## src/rtl/credit_rx_buffer.sv

```systemverilog
// Credit-based receive buffer for a router output link.
// Holds flits in a FIFO and returns one credit per flit drained.
module credit_rx_buffer #(
  parameter int WIDTH = 20,
  parameter int DEPTH = 4,
  parameter int AW    = $clog2(DEPTH)
) (
  input  logic             clk,
  input  logic             RST,
  input  logic [WIDTH-1:0] in,
  input  logic             vi,
  output logic             co,
  output logic [WIDTH-1:0] dout,
  output logic             dout_valid,
  input  logic             dout_ready,
  output logic [AW:0]      count,
  output logic             overflow
);

  localparam logic [AW:0] FULL_CNT = (AW+1)'(DEPTH);
  localparam logic [AW:0] ONE_CNT  = (AW+1)'(1);
  localparam logic [AW-1:0] ONE_PTR = AW'(1);

  logic [WIDTH-1:0] mem_q [DEPTH];

  logic [AW-1:0] wr_ptr_q, wr_ptr_d;
  logic [AW-1:0] rd_ptr_q, rd_ptr_d;
  logic [AW:0]   count_q, count_d;
  logic          co_q, co_d;
  logic          ovf_q, ovf_d;

  logic full;
  logic empty;
  logic push;
  logic pop;
  logic drop;

  assign full  = (count_q == FULL_CNT);
  assign empty = (count_q == '0);

  // A pop frees the head slot in the same cycle, so a full
  // buffer may still accept a flit when the consumer drains.
  assign pop  = ~empty & dout_ready;
  assign push = vi & (~full | pop);
  assign drop = vi & full & ~pop;

  // Next-state for pointers, occupancy, credit and error flag.
  always_comb begin
    wr_ptr_d = wr_ptr_q;
    rd_ptr_d = rd_ptr_q;
    count_d  = count_q;
    co_d     = pop;
    ovf_d    = ovf_q | drop;
    if (push) begin
      wr_ptr_d = wr_ptr_q + ONE_PTR;
    end
    if (pop) begin
      rd_ptr_d = rd_ptr_q + ONE_PTR;
    end
    unique case ({push, pop})
      2'b10:   count_d = count_q + ONE_CNT;
      2'b01:   count_d = count_q - ONE_CNT;
      default: count_d = count_q;
    endcase
  end

  // Control state; stored flits are discarded on reset.
  always_ff @(posedge clk or negedge RST) begin
    if (!RST) begin
      wr_ptr_q <= '0;
      rd_ptr_q <= '0;
      count_q  <= '0;
      co_q     <= 1'b0;
      ovf_q    <= 1'b0;
    end else begin
      wr_ptr_q <= wr_ptr_d;
      rd_ptr_q <= rd_ptr_d;
      count_q  <= count_d;
      co_q     <= co_d;
      ovf_q    <= ovf_d;
    end
  end

  // Flit storage; contents are don't-care after reset.
  always_ff @(posedge clk) begin
    if (push) begin
      mem_q[wr_ptr_q] <= in;
    end
  end

  assign dout       = mem_q[rd_ptr_q];
  assign dout_valid = ~empty;
  assign count      = count_q;
  assign co         = co_q;
  assign overflow   = ovf_q;

endmodule

```

## config.mk

```make
export PLATFORM = asap7
export DESIGN_NAME = credit_rx_buffer
export DESIGN_NICKNAME = d
export VERILOG_FILES = /design/src/rtl/credit_rx_buffer.sv
export SDC_FILE = /design/constraint.sdc
export NUM_CORES = 1
export LEC_CHECK = 0
export ABC_CLOCK_PERIOD_IN_PS = 826
export BUFFER_PORTS_ARGS = -buffer_cell BUFx4_ASAP7_75t_R
export CELL_PAD_IN_SITES_DETAIL_PLACEMENT = 0
export CELL_PAD_IN_SITES_GLOBAL_PLACEMENT = 1
export CORE_MARGIN = 1
export CORE_UTILIZATION = 25
export CORNER = WC
export DETAILED_ROUTE_END_ITERATION = 6
export MAX_ROUTING_LAYER = M5
export PLACE_DENSITY_LB_ADDON = 0.15
export SLEW_MARGIN = 10
export SYNTH_ARGS = -nofsm -noshare
export SYNTH_HDL_FRONTEND = slang
export SYNTH_SLANG_ARGS = --single-unit
```

## constraint.sdc

```tcl
# times in ps, capacitances in fF
create_clock -name clk -period 826 [get_ports clk]
set_clock_uncertainty 15 [all_clocks]
set_input_delay 82.6 -clock clk [delete_from_list [all_inputs] [get_ports clk]]
set_output_delay 82.6 -clock clk [all_outputs]
set_load 0.5 [all_outputs]
```

==> results.md, run 1 <==
* Fin. max-slew vios at 0
* Finished layout cell area at 68.2 um^2
* Unrepaired setup endpoints after global routing: no
* Drt first pass iters at 4
* VDD IR-drop max at between 1.5 and 2 mV
* CTS Buffer Depth at 2
* Via count at a little under 4000
* Hold WS at roughly 16 ps
* Total negative slack at 0 ps
* Most frequent cells in the layout: 80 x DFFHQNx1, 65 x NAND2x1, 58 x BUFx4
* Die height at 17.5 um
* Worst-Skew Late Latency at 94 ps
* Vias in the first global route at roughly 3700
* GRT Resource Usage Total at 0.0673
* Fraction of layout cells with a size suffix above 1 at 0.380
* Die span in x at 17.5 um
* DRC at 0
* Power per cell area at 8180 nW/um^2
* H-Tree Depth at 3
* Routability cong. at 0.540
* Final setup fails at 0
* Post-route ant nets at 0
* Fin crit share at 0.747
* Starting Density at 0.253
* Total gr overflow at 0
* Largest net degree at the start of global routing at 40
* Status: completed
* Root Driver: BUFx4
* Final WL at 1270 um
* Most common cell after layout, fill and taps aside: DFFHQNx1
* TritonCTS clock tree: done
* Global-route wire length before repair at a little under 2000 um
* Fmax at approximately 1600 MHz
* P_leak at 734 nW
* Count of final hold-check violations at 0
* Crit-path slowest cell: DFFASRHQNx1
* Critical path class: flop to output port
* Yosys warning count at 1
* Max Cap Viol at 0
* FP Rows at 57
* Cell Chain, Critical Path: INVx2, AO21x1, BUFx4
* Routed length per instance at between 2 and 2.5 um
* Final min period at 617 ps
* Min-delay worst type: primary input to flop
* Unique masters post-synth at 26
* Area after DPL at 66.3 um^2
* Syn Inst Count at 456
* Synthesized area at 60.3 um^2
* Rel. slew slack at 0.218
* Required time of the critical path at 728 ps
* Num CTS Buffers at 9
* DIE AREA at between 300 and 400 um^2
* CTS Sinks at 89
* Syn_area_per_cell at 0.132 um^2
* Post-CTS Resized at 0
* CP max stage delay at 197 ps
* IO Pins at 50
* Crit path launch type: flop
* Floorplan Core Area at 239 um^2
* N_diodes at 0
* Worst Path Arrival at 520 ps
* Dpl cells at 596
* Slew at the pin closest to its max-slew limit at around 250 ps
* Clock-pin slew on the worst setup and hold paths at 41 ps
* Post-CTS Setup Bufs at 0
* I/O Buffers at slightly below 50
* Crit path max fanout at 22
* Vias per Instance at 6.40
* Drt initial violations at 36
* Post-synthesis sequential element count at 89
* Post-Layout Cell Count at 614
* P&R area growth vs syn at 13.0%
* Crit end category: output port
* Final nets at 519
* Sequential-to-total area share from yosys stat at 0.443
* HPWL after DPL at 791 um
-- power by group --
part | internal, mW | switching (mW)
clock | 0.0274 | 0.0332
combinational | 0.160 | 0.113
sequential | 0.188 | 0.0351
-- per-stage QoR --
stage / util / power (mW) / setup slack, ps
floorplan: - / 0.442 / 446
global placement: 0.278 / 0.505 / 248
detailed placement: 0.278 / 0.506 / 300
CTS: 0.286 / 0.565 / 186
global route: 0.286 / 0.584 / 163
finish: 0.286 / 0.558 / 209
-- cells in the mapped netlist, drive strengths merged --
cell type | n | area, um^2
OR4 | 1 | 0.102
AO21 | 63 | 5.76
AOI21 | 20 | 2.33
NAND2 | 66 | 5.83
OA211 | 23 | 2.68
AND2 | 22 | 1.92
AND3 | 22 | 1.92
XNOR2 | 6 | 0.962
AO32 | 1 | 0.117
OAI21 | 1 | 0.117
OR2 | 2 | 0.262
DFFHQN | 80 | 23.3
OA21 | 43 | 4.39
NOR2 | 22 | 1.92
OR3 | 6 | 0.525
DFFASRHQN | 9 | 3.41
BUF | 37 | 3.15
INV | 30 | 1.31
AO211 | 1 | 0.233
TIEHI | 1 | 0.0437
-- layout make-up --
type	count	area [um^2]
clock buffer	15	1.62
clock inverter	1	0.0875
fill	1119	170
inverter	30	1.34
multi-input combinational	299	29.1
sequential	89	26.7
tap	114	3.32
tie	9	0.394
timing repair buffer	57	5.60
-- layer usage --
layer / wire length [um] / track usage / vias to the layer above
M7: 0 / - / -
M6: 0 / - / 0
M5: 37 / 0.0169 / 0
M4: 63 / 0.0154 / 40
M3: 564 / 0.0925 / 134
M2: 601 / 0.130 / 2176
M1: - / - / 1580
-- sequential cells by signal, summed over array words and instances (netlist names) --
name	count
count	3
co	1
mem_q	80
wr_ptr_q	2
rd_ptr_q	2
overflow	1
-- timing repair --
action / in CTS / in global routing
setup endpoints to repair: 0 / 0
endpoints found under the hold margin: 9 / 0
hold buffers: 2 / 0
-- critical path: cells and delay by family (launching register included) --
| kind | cells | cell delay (ps) |
|---|---|---|
| DFF | 1 | 197 |
| AOI/OAI and AO/OA | 1 | 61 |
| buffers and inverters | 2 | 165 |
-- kinds of logic after synthesis --
| logic type | after synthesis | synth area share |
|---|---|---|
| XOR/XNOR | 6 | 0.0159 |
| AND/OR/NAND/NOR | 141 | 0.207 |
| other | 1 | 0.000725 |
| flip-flops | 89 | 0.443 |
| buffers and inverters | 67 | 0.0739 |
| AO/OA/AOI/OAI | 152 | 0.259 |
-- worst paths after layout --
check | from | to | slack [ps] | depth (start not counted)
setup / recovery | rd_ptr_q[1]$_DFFE_PN0P_ | dout[0] | 209 | 3
hold / removal | in[3] | mem_q[3][3]$_DFFE_PP_ | 16 | 2
setup reg to reg | count[2]$_DFFE_PN0P_ | mem_q[0][19]$_DFFE_PP_ | 306 | 4
hold reg to reg | overflow$_DFF_PN0_ | overflow$_DFF_PN0_ | 66 | 1
max in group asynchronous | RST | rd_ptr_q[0]$_DFFE_PN0P_ | 747 | 3
min in group asynchronous | RST | count[2]$_DFFE_PN0P_ | 22 | 3
Note: power is estimated with default switching activity, not from simulation.
==> run 2: changes to the inputs <==
--- a/config.mk
+++ b/config.mk
@@ -5,7 +5,7 @@
 export SDC_FILE = /design/constraint.sdc
 export NUM_CORES = 1
 export LEC_CHECK = 0
-export ABC_CLOCK_PERIOD_IN_PS = 826
+export ABC_CLOCK_PERIOD_IN_PS = 495
 export BUFFER_PORTS_ARGS = -buffer_cell BUFx4_ASAP7_75t_R
 export CELL_PAD_IN_SITES_DETAIL_PLACEMENT = 0
 export CELL_PAD_IN_SITES_GLOBAL_PLACEMENT = 1
==> constraint.sdc (replaced) <==
# times in ps, capacitances in fF
create_clock -name clk -period 495 [get_ports clk]
set_clock_uncertainty 15 [all_clocks]
set_input_delay 49.5 -clock clk [delete_from_list [all_inputs] [get_ports clk]]
set_output_delay 49.5 -clock clk [all_outputs]
set_load 0.5 [all_outputs]
==> run 2 against run 1 <==
  * Final cell count grew 5.9%
  * Wire length up 4.3%
  * Core utilization is 1.3 points higher
  * Total power up 69%
  * Setup slack worse by 200 ps
  * Die area did not move
  * Largest cell class unchanged
==> results.md, run 2 (synthesis results as in run 1) <==
* CP endpoint: dout[15]
* VDD IR-drop max at 2.66 mV (+50%)
* DRC at 0 (unchanged)
* Biggest register: mem_q
* Post-route ant nets at 0 (unchanged)
* Rel. slew slack at 0.600 (+0.382)
* Final nets at 555 (+6.9%)
* Unrepaired setup endpoints after global routing: yes
* Crit path launch type: flop
* Routability cong. at 0.558 (+3.2%)
* Die height at 17.5 um (unchanged)
* TritonCTS clock tree: done
* Via count at 4127 (+5.0%)
* I/O Buffers at 49 (unchanged)
* CP Depth at 6 (+3)
* Hold WS at 7.26 ps (-8.27 ps)
* Slew at the pin closest to its max-slew limit at 128 ps (-122 ps)
* Count of final hold-check violations at 0 (unchanged)
* Fmax at 2070 MHz
* FILL cells at 1118 (-0.089%)
* Most frequent cells in the layout: 80 x DFFHQNx1, 65 x NAND2x1, 58 x BUFx4
* Num CTS Buffers at 9 (unchanged)
* Largest net degree at the start of global routing at 27 (-33%)
* Die span in x at 17.5 um (unchanged)
* Fin. max-slew vios at 0 (unchanged)
* N_diodes at 0 (unchanged)
* Clock-pin slew on the worst setup and hold paths at 40 ps (about the same)
* Min-delay worst type: primary input to asynchronous set/reset pin
* IO Pins at 50 (unchanged)
* Most common cell after layout, fill and taps aside: DFFHQNx1
* Final WL at 1320 um (+4.3%)
* Status: completed
* HPWL after DPL at 877 um (+11%)
* Fin crit share at 0.977
* P&R area growth vs syn at 18.0%
* Worst-Skew Late Latency at 96 ps (+2 ps)
* Final min period at 483 ps
* Worst R2R Setup Slack at 81 ps (-225 ps)
* Pwr Total at 0.944 mW (+69%)
* Crit end category: output port
* Total gr overflow at 0 (unchanged)
* Drt first pass iters at 3 (-1)
* Drt initial violations at 43 (+19%)
* Fraction of layout cells with a size suffix above 1 at 0.420 (+0.0398)
* R2R depth at 4 (unchanged)
* Max Cap Viol at 0 (unchanged)
* H-Tree Depth at 3 (unchanged)
* CP max stage delay at 93 ps (-104 ps)
* Routed length per instance at 2.03 um (-1.5%)
* Top delay family on crit path: buffers and inverters
* Global-route wire length before repair at 2050 um (+5.4%)
* Required time of the critical path at 431 ps (-298 ps)
* CTS Sinks at 89 (unchanged)
* GRT Resource Usage Total at 0.0704 (+0.00308)
* Cell Chain, Critical Path: BUFx6f, BUFx10, NAND2x1, OA211x2, AO21x1, BUFx4
* WP buf/inv at 3 (+1)
* DIE AREA at 307 um^2 (unchanged)
* Worst R2R End: mem_q[1][4]$_DFFE_PP_
* Critical path class: flop to output port
* CTS Buffer Depth at 2 (unchanged)
* FP Rows at 57 (unchanged)
* Crit path max fanout at 20 (-9.1%)
* Starting Density at 0.253 (unchanged)
* R2r startpoint: count[0]$_DFFE_PN0P_
* Max reg flops at 80 (unchanged)
* Worst Path Arrival at 419 ps (-101 ps)
* P_leak at 782 nW (+6.5%)
* Root Driver: BUFx4
* Final setup fails at 0 (unchanged)
* Vias in the first global route at 3902 (+6.7%)
* Vias per Instance at 6.35 (-0.80%)
* Power per cell area at 13300 nW/um^2 (+62%)
* Crit path from: rd_ptr_q[0]$_DFFE_PN0P_
* Crit-path slowest cell: DFFASRHQNx1
* Floorplan Core Area at 239 um^2 (unchanged)
[run 2: cell count changes in the layout (fill, tap and decap cells not counted)]
cell	delta
INVx1	+1
BUFx6f	+4
BUFx2	+23
BUFx4f	+4
INVx2	-1
BUFx3	+5
INVx4	-1
BUFx10	-1
INVx3	+2
[run 2: worst min-delay path, delay by kind of cell]
kind	cells	cell delay, ps
buffers and inverters	4	117
[run 2: through the flow]
step | setup slack (ps) | cell area, um^2 | TNS (ps) | util | cells
final | 11.6 | 71.2 | 0 | 0.298 | 650
after global routing | -5.41 | 71.2 | -47.7 | 0.298 | 650
after CTS | 2.03 | 71.1 | 0 | 0.298 | 649
after detailed placement | 84.0 | 67.4 | 0 | 0.282 | 607
after global placement | 85.2 | 67.4 | 0 | 0.282 | 607
after floorplan | 130 | 60.7 | 0 | - | 464
[run 2: metal layers]
layer | global-route usage | wire length, um | up-vias
M7 | - | 0 | -
M6 | - | 0 | 0
M5 | 0.0170 | 35 | 0
M4 | 0.0162 | 86 | 31
M3 | 0.103 | 609 | 177
M2 | 0.129 | 589 | 2267
M1 | - | - | 1652
[run 2: power by group]
group	leakage [nW]	switching [mW]	internal, mW
clock	23.6	0.0554	0.0372
combinational	485	0.202	0.284
sequential	273	0.0513	0.314
total	782	0.309	0.634
[run 2: layout make-up]
cell class / instances / area (um^2) / share of cell area
repair buffers: 93 / 8.81 / 0.124
multi-input cells: 299 / 29.1 / 0.409
well taps: 114 / 3.32 / 0.0467
inverters: 30 / 1.33 / 0.0186
tie cells: 9 / 0.394 / 0.00553
flip-flops and latches: 89 / 26.7 / 0.376
clock buffers: 14 / 1.37 / 0.0193
clock inverters: 2 / 0.146 / 0.00205
[run 2: repair_timing]
action,4_1_cts,5_1_grt
hold buffers,24,1
endpoints found under the setup margin,20,20
cloned,1,0
endpoints found under the hold margin,75,1
setup buffers,1,0
gates resized for setup,8,2
[run 2: worst min path at each step]
stage                     depth (start not counted)  slack [ps]                     to
after floorplan                                   0           6           co$_DFF_PN0_
after global placement                            1          41           co$_DFF_PN0_
after detailed placement                          1          41           co$_DFF_PN0_
after CTS                                         3           3  mem_q[3][5]$_DFFE_PP_
after global routing                              3        0.05  mem_q[3][3]$_DFFE_PP_
final                                             4           7           co$_DFF_PN0_
